**config.mk**
```make
export PLATFORM = asap7
export DESIGN_NAME = s_perm_check
export DESIGN_NICKNAME = d
export VERILOG_FILES = /design/src/rtl/arc4_pkg.sv /design/src/rtl/s_read_pipe.sv /design/src/rtl/s_perm_check.sv
export SDC_FILE = /design/constraint.sdc
export NUM_CORES = 1
export LEC_CHECK = 0
export ABC_AREA = 1
export BUFFER_PORTS_ARGS = -buffer_cell BUFx2_ASAP7_75t_R
export CAP_MARGIN = 10
export CELL_PAD_IN_SITES_DETAIL_PLACEMENT = 2
export CELL_PAD_IN_SITES_GLOBAL_PLACEMENT = 2
export CORE_MARGIN = 2
export CORE_UTILIZATION = 46
export CORNER = WC
export CTS_CLUSTER_SIZE = 20
export DETAILED_ROUTE_END_ITERATION = 10
export GPL_TIMING_DRIVEN = 0
export PLACE_DENSITY_LB_ADDON = 0.1
export SYNTH_ARGS = -nofsm -noshare
export SYNTH_HDL_FRONTEND = slang
export SYNTH_SLANG_ARGS = --single-unit
```
**constraint.sdc**
```tcl
# times in ps, capacitances in fF
create_clock -name clk -period 4700 [get_ports clk]
set_input_delay 235 -clock clk [delete_from_list [all_inputs] [get_ports clk]]
set_output_delay 235 -clock clk [all_outputs]
set_load 2 [all_outputs]
```
**src/rtl/arc4_pkg.sv**
```systemverilog
// Shared constants and types for the ARC4 S-memory blocks.
// Depth/width constants for the 256x8 S array and the checker FSM state type.
// Imported by s_read_pipe and s_perm_check.
package arc4_pkg;

    localparam int S_DEPTH = 256;
    localparam int ADDR_W  = 8;
    localparam int DATA_W  = 8;
    localparam int CNT_W   = 9;

    typedef enum logic [1:0] {
        IDLE  = 2'd0,
        ISSUE = 2'd1,
        DRAIN = 2'd2,
        DONE  = 2'd3
    } state_t;

endpackage

```
**src/rtl/s_read_pipe.sv**
```systemverilog
// Valid/index delay line that lines each issued S-memory address up with its rddata.
// Latency: READ_LAT cycles from in_vld/in_idx to tail_vld/tail_idx; busy = any stage valid.
// Ports: clk, rst (async active-high), in_vld/in_idx in; tail_vld/tail_idx/busy out. No backpressure.
module s_read_pipe
    import arc4_pkg::*;
#(
    parameter int READ_LAT = 1
) (
    input  logic              clk,
    input  logic              rst,
    input  logic              in_vld,
    input  logic [ADDR_W-1:0] in_idx,
    output logic              tail_vld,
    output logic [ADDR_W-1:0] tail_idx,
    output logic              busy
);

    logic [READ_LAT-1:0]             vld_q, vld_d;
    logic [READ_LAT-1:0][ADDR_W-1:0] idx_q, idx_d;

    always_comb begin
        vld_d    = vld_q;
        idx_d    = idx_q;
        vld_d[0] = in_vld;
        idx_d[0] = in_idx;
        for (int i = 1; i < READ_LAT; i++) begin
            vld_d[i] = vld_q[i-1];
            idx_d[i] = idx_q[i-1];
        end
    end

    always_ff @(posedge clk or posedge rst) begin
        if (rst) begin
            vld_q <= '0;
            idx_q <= '0;
        end else begin
            vld_q <= vld_d;
            idx_q <= idx_d;
        end
    end

    assign tail_vld = vld_q[READ_LAT-1];
    assign tail_idx = idx_q[READ_LAT-1];
    assign busy     = |vld_q;

endmodule

```
**src/rtl/s_perm_check.sv**
```systemverilog
// Read-only scanner of the 256x8 S memory: permutation / identity / duplicate checks.
// Ports: clk, rst (async active-high), en/rdy handshake, addr/rddata/wren memory port,
//        is_perm/is_ident/first_dup/dup_count results, out_valid/out_idx/out_data stream.
// Optional macro S_PERM_CHECK_STREAM_EN: drives the per-read stream; otherwise stream outputs are 0.
module s_perm_check
    import arc4_pkg::*;
#(
    parameter int READ_LAT = 1
) (
    input  logic              clk,
    input  logic              rst,
    input  logic              en,
    output logic              rdy,
    output logic [ADDR_W-1:0] addr,
    input  logic [DATA_W-1:0] rddata,
    output logic              wren,
    output logic              is_perm,
    output logic              is_ident,
    output logic [ADDR_W-1:0] first_dup,
    output logic [CNT_W-1:0]  dup_count,
    output logic              out_valid,
    output logic [ADDR_W-1:0] out_idx,
    output logic [DATA_W-1:0] out_data
);

    state_t              state_q, state_d;
    logic                rdy_q, rdy_d;
    logic [ADDR_W-1:0]   addr_q, addr_d;
    logic [S_DEPTH-1:0]  seen_q, seen_d;
    // Running scan state; only copied to the published outputs in DONE.
    logic [CNT_W-1:0]    run_cnt_q, run_cnt_d;
    logic [ADDR_W-1:0]   run_first_q, run_first_d;
    logic                run_ident_q, run_ident_d;
    logic                is_perm_q, is_perm_d;
    logic                is_ident_q, is_ident_d;
    logic [ADDR_W-1:0]   first_dup_q, first_dup_d;
    logic [CNT_W-1:0]    dup_count_q, dup_count_d;

    logic                tail_vld;
    logic [ADDR_W-1:0]   tail_idx;
    logic                pipe_busy;

    s_read_pipe #(.READ_LAT(READ_LAT)) u_pipe (
        .clk      (clk),
        .rst      (rst),
        .in_vld   (state_q == ISSUE),
        .in_idx   (addr_q),
        .tail_vld (tail_vld),
        .tail_idx (tail_idx),
        .busy     (pipe_busy)
    );

    always_comb begin
        state_d     = state_q;
        addr_d      = addr_q;
        seen_d      = seen_q;
        run_cnt_d   = run_cnt_q;
        run_first_d = run_first_q;
        run_ident_d = run_ident_q;
        is_perm_d   = is_perm_q;
        is_ident_d  = is_ident_q;
        first_dup_d = first_dup_q;
        dup_count_d = dup_count_q;

        case (state_q)
            IDLE: begin
                if (en) begin
                    seen_d      = '0;
                    run_cnt_d   = '0;
                    run_first_d = '0;
                    run_ident_d = 1'b1;
                    addr_d      = '0;
                    state_d     = ISSUE;
                end
            end
            ISSUE: begin
                // Last address is held rather than wrapped so the memory sees no stray read of 0.
                if (addr_q == ADDR_W'(S_DEPTH - 1)) begin
                    state_d = DRAIN;
                end else begin
                    addr_d = addr_q + 1'b1;
                end
            end
            DRAIN: begin
                if (!pipe_busy) begin
                    state_d = DONE;
                end
            end
            DONE: begin
                is_perm_d   = (run_cnt_q == '0);
                is_ident_d  = run_ident_q;
                first_dup_d = run_first_q;
                dup_count_d = run_cnt_q;
                state_d     = IDLE;
            end
            default: state_d = IDLE;
        endcase

        // The pipe tail is never valid in IDLE, so this cannot collide with the start-of-scan clear.
        if (tail_vld) begin
            if (seen_q[rddata]) begin
                run_cnt_d = run_cnt_q + 1'b1;
                if (run_cnt_q == '0) begin
                    run_first_d = tail_idx;
                end
            end
            seen_d[rddata] = 1'b1;
            if (rddata != tail_idx) begin
                run_ident_d = 1'b0;
            end
        end

        rdy_d = (state_d == IDLE);
    end

    always_ff @(posedge clk or posedge rst) begin
        if (rst) begin
            state_q     <= IDLE;
            rdy_q       <= 1'b1;
            addr_q      <= '0;
            seen_q      <= '0;
            run_cnt_q   <= '0;
            run_first_q <= '0;
            run_ident_q <= 1'b0;
            is_perm_q   <= 1'b0;
            is_ident_q  <= 1'b0;
            first_dup_q <= '0;
            dup_count_q <= '0;
        end else begin
            state_q     <= state_d;
            rdy_q       <= rdy_d;
            addr_q      <= addr_d;
            seen_q      <= seen_d;
            run_cnt_q   <= run_cnt_d;
            run_first_q <= run_first_d;
            run_ident_q <= run_ident_d;
            is_perm_q   <= is_perm_d;
            is_ident_q  <= is_ident_d;
            first_dup_q <= first_dup_d;
            dup_count_q <= dup_count_d;
        end
    end

    assign rdy       = rdy_q;
    assign addr      = addr_q;
    assign wren      = 1'b0;
    assign is_perm   = is_perm_q;
    assign is_ident  = is_ident_q;
    assign first_dup = first_dup_q;
    assign dup_count = dup_count_q;

`ifdef S_PERM_CHECK_STREAM_EN
    // Stream mirrors the check stage; gated so idle cycles show zeros rather than raw rddata.
    assign out_valid = tail_vld;
    assign out_idx   = tail_vld ? tail_idx : '0;
    assign out_data  = tail_vld ? rddata   : '0;
`else
    assign out_valid = 1'b0;
    assign out_idx   = '0;
    assign out_data  = '0;
`endif

endmodule

```
* Word level (Yosys, flattened, before mapping)
Cells that the tools add are included.
W data, S select, Z words.
** Storage, ports and cells
- Output and inout bits :: 46
- Register bits after elaboration :: 313
- Logic and storage cells :: 58
- Bits of input ports :: 11
** Operators by class
- Reduce and logical (&&, ||, !) cells :: 6
- $add $sub $neg :: 2
- $lt $le $gt $ge :: 2
- Eq/ne operators :: 7
- Mux-type cells :: 27
- Bitwise logic cells :: 1
** Operators by type and width (count)
- $mux W256 :: 3
- $or A256 B256 Y256 :: 1
- $mux W8 :: 7
- $mux W9 :: 4
- $pmux W8 S2 :: 1
- $add A9 B1 Y9 const B :: 1
- $logic_not A9 Y1 :: 1
- $lt A8 B9 Y1 const B :: 1
- $add A8 B1 Y8 const B :: 1
- $bmux W1 S8 :: 1
- $demux W1 S8 :: 1
- $eq A8 B8 Y1 const B :: 1
- $ge A8 B1 Y1 const B :: 1
- $ne A8 B8 Y1 :: 1
- $pmux W2 S4 :: 1
- $mux W1 :: 6
- $mux W2 :: 3
- $eq A2 B2 Y1 const B :: 2
- $logic_not A2 Y1 :: 2
- $ne A2 B2 Y1 const B :: 2
- $reduce_and A3 Y1 :: 1
- $eq A2 B1 Y1 const B :: 1
- $reduce_bool A2 Y1 :: 1
- $logic_and A1 B1 Y1 :: 1

* Logic depth before layout (Yosys ltp)
Gate-level depths: netlist of the first run.
- Depth in word-level cells :: 6
- Mapped depth :: 16
- Depth with buffers taken out :: 14

* Cells and area by module
Synthesis of the first run repeated with hierarchy kept, for this count alone.
** Second synthesis, totals
- Cell total of the unflattened synthesis :: 2461
- Area, all modules :: 305.655 sq um
** By module, submodules not included
- s_perm_check :: seq. area each 115.240 sq um, cells each 2440, times used 1, area each 301.398 sq um
- s_read_pipe :: seq. area each 3.412 sq um, cells each 21, times used 1, area each 4.257 sq um

* Least setup slack after synthesis of the first run
OpenSTA, ideal clock, no wires.
- Path kind :: input-to-reg
- Start :: in rddata[0]
- End :: reg run_first_q[0]
- Arrival time :: 632.8 ps
- Path slack :: 4030.9 ps
- Stages :: 16
- Path through :: BUFx6f INVx4 BUFx12f BUFx6f NOR2x1 OAI21x1 AOI21x1 NOR2x1 AOI21x1 NOR2x1 INVx1 OAI21x1 NAND2x1 OAI21x1 OAI21x1 NAND2x2
** On the way
- Cells in the longest elaborated chain, start to end :: 4
** Ends and longest elaborated chain
- start: declaration :: RTL line s_perm_check.sv:15 : input logic [DATA_W-1:0] rddata,
- $bmux W1 S8 :: RTL line s_perm_check.sv:101 : if (seen_q[rddata]) begin
- $mux W1 (not written as such) :: RTL line s_perm_check.sv:101
- $mux W8 :: RTL line s_perm_check.sv:101
- $mux W8 :: RTL line s_perm_check.sv:100 : if (tail_vld) begin
- via run_first_d[0] :: RTL line s_perm_check.sv:32 : logic [ADDR_W-1:0] run_first_q, run_first_d;
- end signal: assignment :: RTL line s_perm_check.sv:135 : run_first_q <= run_first_d;
- end: declaration :: RTL line s_perm_check.sv:32
The timed path passes the listed nets, and every way through them passes these cells. The select of a mux whose other input is x is not followed.
A chain may end at the register's enable or synchronous reset.

* Worst setup path after layout of the first run
- Start :: in rddata[3]
- End :: reg run_first_q[0]
The elaborated chain is that of the path after synthesis.

==> impl_metrics.py, run 1 <==
metrics = {
    "run_status": {
        "status": "completed",
    },
    "critical_path": {
        "path_cells": "BUFx2 > INVx1 > NAND2x2 > BUFx4 > AOI21x1 > NOR2x1 > AOI21x1 > NOR2x1 > INVx1 > OAI21x1 > NAND2x1 > OAI21x1 > OAI21x1 > NAND2x2",
        "reg2reg_from": "u_pipe.busy",
        "critPathLaunch": "rddata[3]",
        "cp_common_cell": "OAI21x1",
        "worstPathMaxFanout": 10,
        "crit_buf_inv": 4,
        "max_stage_delay_ps": 91,
        "end_kind": "flip-flop",
        "worstPathRequired_ps": 4792,
        "crit_type": "in2reg",
        "cpLargestDelayFamily": "compound AO/OA/AOI/OAI gates",
        "cpMaxStageDelayCell": "BUFx4",
        "arrival_ps": 791,
        "worst_setup_path_start_kind": "input port",
    },
    "place": {
        "port_buffers": 35,
        "gp_congestion": 0.606,
        "dp.cells": 2656,
        "hpwl_um": 6240,
    },
    "synth": {
        "ys_warn_count": 1,
        "synth_top_area_share_pct": 43.4,
        "synth_seq_cells": 313,
        "avgSynthCellArea_um2": 0.130,
        "synth.top_cells.by_area": "DFFASRHQNx1, AO32x1, NOR2x1, BUFx2, OAI21x1",
        "synthCells": 2105,
        "synth.distinct_cells": 32,
        "seq_area_frac_synth_pct": 43.4,
        "ys.flop_type": "DFFASRHQNx1",
        "async_reset_ff_share_pct": 100,
        "syn_area_um2": 273,
        "yosysTopAreaCell": "DFFASRHQNx1",
    },
    "global_route": {
        "grt_max_degree": 39,
        "grt-ovfl-total": 0,
        "grt_pass1_vias": 19200,
        "grt_pass1_wl_um": 12500,
        "track_usage_pct": 12.9,
    },
    "cells_and_area": {
        "final_cell_mix": "BUFx2, INVx1, NOR2x1, DFFASRHQNx1, TIEHIx1",
        "layout.cells.non_filler": 2692,
        "drive_gt1_share_pct": 22.1,
        "fin_nets": 2511,
        "final_common_cell": "BUFx2",
        "syn_to_final_growth_pct": 12.0,
        "insertedDiodeCount": 0,
    },
    "clocking": {
        "hold_buffers": 0,
        "cts_setup_buffers": 0,
        "worstSkewPairLatency_ps": 131,
        "cts_tree": "done",
        "clk_pin_slew_ps": 22,
        "root_buffer": "BUFx8",
        "clk_path_buf_depth": 3,
        "cts_sinks": 313,
        "cts-buffers-inserted": 20,
        "ctsHtreeMaxLevel": 1,
        "cts_resized": 0,
    },
    "floorplan": {
        "die_w_um": 28.4,
        "num_rows": 89,
        "core-area_um2": 584,
        "die-area_um2": 805,
        "start_util_pct": 46.8,
        "ioPinCount": 57,
        "dieHeight_um": 28.4,
    },
    "route": {
        "drtIter0Drc": 535,
        "dr.pass1.iters": 4,
        "routedWlPerCell_um": 3.28,
        "remaining_drc_errors": 0,
        "num_vias": 21100,
        "routed_via_density": 7.84,
        "totalWireLength_um": 8820,
        "ant_nets": 0,
    },
    "min_path": {
        "hold_class": "reg2reg",
        "min_from": "addr[6]",
    },
    "timing": {
        "finalHoldViolCount": 0,
        "report.final.setup_viol": 0,
        "post-route-min-period_ps": 699,
        "worst_pin_slew_ps": 170,
        "rsz0062_at_grt": "false",
        "max_freq_mhz": 1430,
        "max-slew-margin-rel_pct": 46.9,
        "fin_tns_setup_ps": 0,
        "skew_ps": 11.8,
        "fin_crit_sh_pct": 14.9,
        "slew_viol_final": 0,
    },
    "power": {
        "p_per_area_mw_per_mm2": 504,
        "p_leak_uw": 3.09,
        "ir_worst_vdd_mv": 0.202,
    },
    "job": {
        "drv_cap": 0,
    },
}
-- metrics by stage --
stage | setup slack, ps | hold WS, ps | instance area, µm² | total power [µW] | util, %
finish | 4001 | 82.8 | 306 | 154 | 52.4
global route | 3991 | 83.2 | 306 | 159 | 52.4
CTS | 4015 | 82.2 | 306 | 154 | 52.4
detailed placement | 3888 | 82.6 | 298 | 106 | 51.1
global placement | 1967 | 82.2 | 295 | 105 | 50.6
floorplan | 2570 | 85.0 | 288 | 99.0 | -
-- report_power, final --
part / internal [µW] / total [µW] / switching, µW
Sequential: 54.2 / 60.9 / 6.02
Combinational: 19.1 / 44.7 / 23.3
Clock: 26.2 / 48.7 / 22.4
-- synth_stat cells, drive strengths merged (8+ instances only) --
| cell | n |
|---|---|
| INV | 358 |
| BUF | 436 |
| NAND3 | 8 |
| AOI21 | 92 |
| AND3 | 23 |
| AND2 | 12 |
| DFFASRHQN | 313 |
| NAND2 | 54 |
| XOR2 | 12 |
| OAI21 | 159 |
| AO21 | 27 |
| AO32 | 258 |
| NOR2 | 341 |
-- logic make-up after synthesis --
| family | synth area share (%) |
|---|---|
| xor+xnor | 0.821 |
| simple gates | 14.5 |
| buf+inv | 18.5 |
| flops | 43.4 |
| compound gates | 22.8 |
| other cells | 0.0320 |
-- final cells by class --
| type | count | area, µm² |
|---|---|---|
| fill | 4140 | 278 |
| sequential | 313 | 119 |
| multi-input combinational | 996 | 104 |
| buffer | 436 | 34.7 |
| inverter | 358 | 15.8 |
| tie | 331 | 14.5 |
| clock buffer | 34 | 7.68 |
| timing repair buffer | 44 | 5.44 |
| tap | 178 | 5.19 |
| clock inverter | 2 | 0.160 |
-- flip-flops by register name (all words and copies together), names as in the netlist, 2 cells and up --
| register | cells |
|---|---|
| seen_q | 256 |
| first_dup | 8 |
| run_cnt_q | 9 |
| state_q | 2 |
| run_first_q | 8 |
| dup_count | 9 |
| addr | 8 |
| u_pipe.tail_idx | 8 |
-- path summary, 6_finish.rpt --
kind                                            to  slack, ps  depth (start not counted)
worst max-delay path                run_first_q[0]       4001                         14
worst min-delay path            u_pipe.tail_idx[6]         83                          1
worst max register to register          seen_q[27]       4134                          7
worst min register to register  u_pipe.tail_idx[6]         83                          1
max in group asynchronous              seen_q[233]       4252                          7
min in group asynchronous               seen_q[25]        126                          2
-- per-layer routing --
| layer | wire [µm] | vias to the layer above | part of all wire, % | track usage, % |
|---|---|---|---|---|
| M7 | 0 | - | 0 | 0 |
| M6 | 6 | 0 | 0.068 | 0 |
| M5 | 200 | 4 | 2.3 | 1.87 |
| M4 | 966 | 151 | 11 | 2.89 |
| M3 | 4530 | 1454 | 51 | 28.2 |
| M2 | 3110 | 12400 | 35 | 29.5 |
| M1 | - | 7089 | - | - |
Note: power is estimated with default switching activity, not from simulation.
==> inputs of run 2 (changes only) <==
CORE_UTILIZATION = 38   (was 46)
clock period = 560 ps   (was 4700 ps; I/O delays follow)
==> run 2 against run 1 <==
Compared with the run above: final cell count is 2.5% higher; wire length up 3.4%; clock skew is 5.2 ps higher; clock power grew to 8.8 times the previous value; first-iteration DRC count is 3.9% higher; utilization decreased by 8.9 points; non-clock buffer count is 2 lower; largest cell class unchanged; highest routed layer is now M5; die area up 18%; critical path type is now reg2reg; combinational power rose to 8.0 times the previous value.
==> impl_metrics.py, run 2 (same netlist as run 1, synthesis figures left out) <==
metrics = {
    "run_status": {
        "status": "completed",
    },
    "cells_and_area": {
        "nFillCells": 4635,
        "final_common_cell": "BUFx2",
        "largest-register": "seen_q",
        "final_cell_mix": "BUFx2, INVx1, NOR2x1, DFFASRHQNx1, TIEHIx1",
        "layout.cells.non_filler": 2759,
        "insertedDiodeCount": 0,
        "fin_nets": 2510,
        "largest_reg_flops": 256,
        "drive_gt1_share_pct": 22.1,
        "finish.utilization_pct": 43.5,
        "syn_to_final_growth_pct": 12.6,
        "seqCellArea_um2": 119,
        "multi_input_area_um2": 104,
    },
    "clocking": {
        "cts_tree": "done",
        "clk_path_buf_depth": 3,
        "cts_setup_buffers": 0,
        "cts_sinks": 313,
        "root_buffer": "BUFx8",
        "worstSkewPairLatency_ps": 140,
        "ctsHtreeMaxLevel": 1,
        "cts-buffers-inserted": 21,
        "clk_pin_slew_ps": 23,
    },
    "critical_path": {
        "worstPathMaxFanout": 10,
        "crit_type": "reg2reg",
        "max_stage_delay_ps": 95,
        "cpLargestDelayFamily": "buffers and inverters",
        "arrival_ps": 648,
        "worst_setup_path_start_kind": "flip-flop",
        "critPathLaunch": "u_pipe.busy",
        "end_kind": "flip-flop",
        "path_cells": "BUFx2 > INVx1 > BUFx2 > AND3x1 > BUFx2 > AO32x1 > BUFx2",
        "rr_endpoint": "seen_q[33]",
        "cpMaxStageDelayCell": "AND3x1",
        "crit_cells": 7,
        "crit_path_end": "seen_q[33]",
        "reg2reg_from": "u_pipe.busy",
        "worstPathRequired_ps": 657,
        "reg2reg_slack_ps": 9,
        "cp_common_cell": "BUFx2",
        "crit_buf_inv": 5,
        "rr_worst_depth": 7,
    },
    "place": {
        "port_buffers": 35,
        "gp_congestion": 0.590,
        "dp.cells": 2718,
        "dp_worst_setup_slack_ps": -61.1,
        "hpwl_um": 6340,
    },
    "floorplan": {
        "die_w_um": 30.8,
        "die-area_um2": 950,
        "ioPinCount": 57,
        "num_rows": 98,
        "start_util_pct": 38.6,
        "core-area_um2": 707,
        "dieHeight_um": 30.8,
    },
    "route": {
        "totalWireLength_um": 9120,
        "remaining_drc_errors": 0,
        "ant_nets": 0,
        "routed_via_density": 7.59,
        "drtIter0Drc": 556,
        "routedWlPerCell_um": 3.30,
        "num_vias": 20900,
        "dr.pass1.iters": 6,
    },
    "timing": {
        "max-slew-margin-rel_pct": 28.0,
        "fin_tns_setup_ps": 0,
        "fin_crit_sh_pct": 98.4,
        "layout_setup_ws_ps": 8.83,
        "finalHoldViolCount": 0,
        "post-route-min-period_ps": 551,
        "holdWs_ps": 16.3,
        "worst_pin_slew_ps": 230,
        "max_freq_mhz": 1810,
        "report.final.setup_viol": 0,
        "skew_ps": 17.1,
        "slew_viol_final": 0,
        "rsz0062_at_grt": "false",
    },
    "job": {
        "drv_cap": 0,
    },
    "global_route": {
        "grt_pass1_wl_um": 12700,
        "grt_max_degree": 82,
        "track_usage_pct": 11.1,
        "grt-ovfl-total": 0,
        "grt_pass1_vias": 18700,
    },
    "power": {
        "power_frac_comb_pct": 27.6,
        "power_frac_seq_pct": 39.3,
        "swShare_pct": 34.1,
        "intPower_uw": 847,
        "clkPwrFrac_pct": 33.1,
        "ir_worst_vdd_mv": 3.09,
        "switchingPower_uw": 439,
        "p_leak_uw": 3.08,
        "p_per_area_mw_per_mm2": 4190,
    },
    "min_path": {
        "min_path_cells": 4,
        "hold_class": "in2reg",
    },
}
==> run 2: routing by layer <==
metal / routed length, µm / global-route usage [%] / share of wire [%] / up-vias
M1: - / - / - / 7087
M5: 140 / 1.15 / 1.5 / 0
M4: 740 / 2.26 / 8.1 / 122
M2: 3570 / 26.1 / 39 / 12600
M3: 4660 / 24.2 / 51 / 1150
M6: 0 / 0 / 0 / 0
M7: 0 / 0 / 0 / -
==> run 2: what timing repair did <==
| action | CTS | global route |
|---|---|---|
| hold buffers | 4 | 0 |
| setup endpoints to repair | 12 | 29 |
| endpoints found under the hold margin | 79 | 0 |
==> run 2: power by group through the flow <==
stage	sequential, µW	clock, µW	combinational, µW
global placement	514	0	344
floorplan	507	0	300
detailed placement	514	0	352
global route	511	448	373
finish	506	427	356
CTS	507	432	354
==> run 2: layout make-up <==
class	count	area share [%]
tie cells	331	4.70
multi-input cells	996	33.8
inverters	358	5.18
clock buffers	32	2.57
well taps	246	2.33
flip-flops and latches	313	38.6
plain buffers	436	11.3
repair buffers	42	1.38
clock inverters	5	0.142
==> run 2: worst register-to-register path, delay by kind of cell, from the launching register on <==
family | cells | stage delay [ps]
AND/OR/NAND/NOR | 1 | 97
AO/OA/AOI/OAI | 1 | 52
buffers and inverters | 5 | 281
flip-flops | 1 | 84
==> run 2: metrics by stage <==
stage                     power, µW  instance area [µm²]
after floorplan                 807                  288
after global placement          857                  298
after detailed placement        866                  299
after CTS                      1290                  308
after global routing           1330                  308
final                          1290                  308
==> run 2: worst min path at each step <==
stage / slack (ps) / startpoint / end
2_1_floorplan: 85 / addr[6] / u_pipe.tail_idx[6]
3_3_place_gp: 81 / addr[6] / u_pipe.tail_idx[6]
3_5_place_dp: 74 / rst / seen_q[28]
4_1_cts: 10 / rddata[4] / run_ident_q
5_1_grt: 11 / rddata[4] / run_ident_q
6_report: 16 / rddata[4] / run_ident_q
==> inputs of run 3 (changes only) <==
ABC_AREA = unset   (was 1)
CORE_UTILIZATION = 41   (was 38)
==> run 3 against run 2 <==
Compared with the run above: largest cell class unchanged; first-iteration DRC count fell by 9.4%; sequential share of layout area grew 6.3 points; critical path depth increased by 4; power is 20% lower; synthesized area shrank 16%; non-clock buffer count fell by 249; clock power shrank 4%; maximum frequency is 0.57% lower; largest power group unchanged; register-to-register slack got worse by 3 ps.
==> impl_metrics.py, run 3 <==
metrics = {
    "clocking": {
        "cts_tree": "done",
        "cts-buffers-inserted": 20,
        "worstSkewPairLatency_ps": 134,
        "cts_sinks": 313,
        "root_buffer": "BUFx8",
        "clk_pin_slew_ps": 25,
        "ctsHtreeMaxLevel": 1,
        "clk_path_buf_depth": 3,
    },
    "route": {
        "totalWireLength_um": 7470,
        "routedWlPerCell_um": 3.69,
        "dr.pass1.iters": 6,
        "drtIter0Drc": 504,
        "routed_via_density": 8.51,
        "wl_m4_um": 839,
        "wl_m3_um": 3620,
        "num_vias": 17200,
        "m2Wirelength_um": 2860,
        "remaining_drc_errors": 0,
        "ant_nets": 0,
    },
    "run_status": {
        "status": "completed",
    },
    "cells_and_area": {
        "largest-register": "seen_q",
        "layout.cells.non_filler": 2024,
        "fin_nets": 1849,
        "insertedDiodeCount": 0,
        "fin_area_um2": 264,
        "syn_to_final_growth_pct": 14.5,
        "largest_reg_flops": 256,
        "nFillCells": 3384,
        "final_cell_mix": "DFFASRHQNx1, TIEHIx1, OAI22x1, BUFx2, NAND2x1",
        "drive_gt1_share_pct": 27.0,
    },
    "critical_path": {
        "crit_type": "reg2reg",
        "reg2reg_from": "seen_q[173]",
        "cpMaxStageDelayCell": "DFFASRHQNx1",
        "worstPathMaxFanout": 10,
        "reg2reg_slack_ps": 6,
        "worstPathRequired_ps": 651,
        "max_stage_delay_ps": 100,
        "rr_endpoint": "run_first_q[0]",
        "path_cells": "NAND2x1 > OA211x2 > OA33x2 > AO21x1 > AND3x1 > OA31x2 > AO21x2 > BUFx6f > BUFx6f > AO21x1 > OAI21x1",
        "rr_worst_depth": 11,
        "worst_setup_path_start_kind": "flip-flop",
        "end_kind": "flip-flop",
        "arrival_ps": 645,
    },
    "floorplan": {
        "core-area_um2": 556,
        "die-area_um2": 769,
        "start_util_pct": 41.5,
        "num_rows": 87,
        "die_w_um": 27.7,
        "dieHeight_um": 27.7,
        "ioPinCount": 57,
    },
    "timing": {
        "max-slew-margin-rel_pct": 29.2,
        "fin_crit_sh_pct": 99.0,
        "report.final.setup_viol": 0,
        "skew_ps": 13.1,
        "finalHoldViolCount": 0,
        "worst_pin_slew_ps": 227,
        "max_freq_mhz": 1800,
        "post-route-min-period_ps": 554,
        "layout_setup_ws_ps": 5.68,
        "slew_viol_final": 0,
    },
    "power": {
        "ir_worst_vdd_mv": 1.82,
        "p_leak_uw": 2.68,
        "p_per_area_mw_per_mm2": 3910,
    },
    "synth": {
        "synth_top_area_share_pct": 51.4,
        "synth.distinct_cells": 35,
        "async_reset_ff_share_pct": 100,
        "ys_warn_count": 1,
        "synthCells": 1426,
        "yosysTopAreaCell": "DFFASRHQNx1",
        "synth_common_cells": "DFFASRHQNx1, OAI22x1, NAND2x1, INVx1, BUFx2",
        "seq_area_frac_synth_pct": 51.4,
        "syn_area_um2": 231,
        "yosysMostFrequentCell": "DFFASRHQNx1",
        "avgSynthCellArea_um2": 0.162,
        "synth.top_cells.by_area": "DFFASRHQNx1, OAI22x1, NAND2x1, OA211x2, BUFx2",
        "synth_seq_cells": 313,
        "ys.flop_type": "DFFASRHQNx1",
    },
    "place": {
        "post_dp_cell_area_um2": 254,
        "port_buffers": 33,
        "dp.cells": 1965,
        "dp_worst_setup_slack_ps": -108,
        "gp_congestion": 0.607,
        "hpwl_um": 5170,
    },
    "global_route": {
        "grt-ovfl-total": 0,
        "grt_max_degree": 96,
        "grt_pass1_vias": 15200,
        "grt_pass1_wl_um": 10400,
        "track_usage_pct": 11.3,
    },
    "min_path": {
        "holdPathEnd": "run_cnt_q[5]",
        "hold_class": "in2reg",
        "min_from": "en",
        "min_path_cells": 5,
    },
    "job": {
        "drv_cap": 0,
    },
}
==> run 3: changes by cell type in the layout (fill, tap and decap cells not counted), sizes merged, moves of 85 or more <==
cell and delta:
BUF -249, NAND2 +114, AO32 -253, NOR2 -330, OA211 +107, OAI22 +256, OAI21 -137, INV -209
AOI21 -85
==> run 3: worst max-delay path: cells and delay by family (launching register included) <==
kind                   cells  cell delay [ps]
buffers and inverters      2               64
and+or+nand+nor            2               47
DFF                        1              100
AOI/OAI and AO/OA          7              298
==> run 3: area by class of cell <==
cell class	instances	area [µm²]	share of cell area, %
plain buffers	168	13.3	5.02
clock buffers	32	7.70	2.91
clock inverters	2	0.146	0.0552
inverters	152	6.90	2.61
multi-input cells	791	92.3	34.9
flip-flops and latches	313	119	44.9
well taps	174	5.07	1.92
tie cells	331	14.5	5.48
repair buffers	61	5.79	2.19
==> run 3: cell families (layout without fill, tap and decap cells) <==
| group | count (synthesis) | after routing | synth area share (%) |
|---|---|---|---|
| other | 2 | 331 | 0.0379 |
| XOR/XNOR | 10 | 10 | 0.695 |
| AND/OR/NAND/NOR | 291 | 291 | 11.3 |
| AO/OA/AOI/OAI | 490 | 490 | 28.0 |
| buffers and inverters | 320 | 415 | 8.63 |
| flip-flops | 313 | 313 | 51.4 |
==> run 3: per-layer routing <==
layer	up-vias	part of all wire [%]	GRT usage [%]
M1	5509	-	-
M2	10400	38	27.5
M3	1224	48	23.1
M4	118	11	2.96
M5	0	2.1	1.66
M6	0	0	0
M7	-	0	0
==> run 3: worst max-delay path by stage <==
stage,from,end,slack (ps),cells past startpoint
detailed placement,rddata[3],run_cnt_q[3],-108,12
finish,seen_q[173],run_first_q[0],6,11
floorplan,addr[0],addr[3],30,9
global placement,rst,rdy,-151,2
CTS,seen_q[231],run_cnt_q[3],3,11
global route,seen_q[173],run_cnt_q[3],-2,11
==> run 3: repair_timing <==
action / CTS / global route
pin swaps: 0 / 3
setup endpoints to repair: 4 / 2
hold buffers: 5 / 0
setup buffers: 12 / 7
endpoints found under the hold margin: 190 / 0
gates cloned: 1 / 0
==> run 3: through the flow <==
step	setup TNS, ps	hold slack (ps)	power [µW]	utilization (%)
3_3_place_gp	-4493	82.5	629	45.5
3_5_place_dp	-1423	63.2	629	45.8
2_1_floorplan	0	79.4	600	-
4_1_cts	0	11.4	1030	47.4
6_report	0	17.8	1030	47.6
5_1_grt	-4.75	11.9	1060	47.6
==> run 3: report_power, final <==
group          total, µW  switching (µW)  internal (µW)  leakage (µW)
logic                161            97.3           62.5          1.60
clock network        409             186            223         0.164
registers            463            12.4            450         0.917
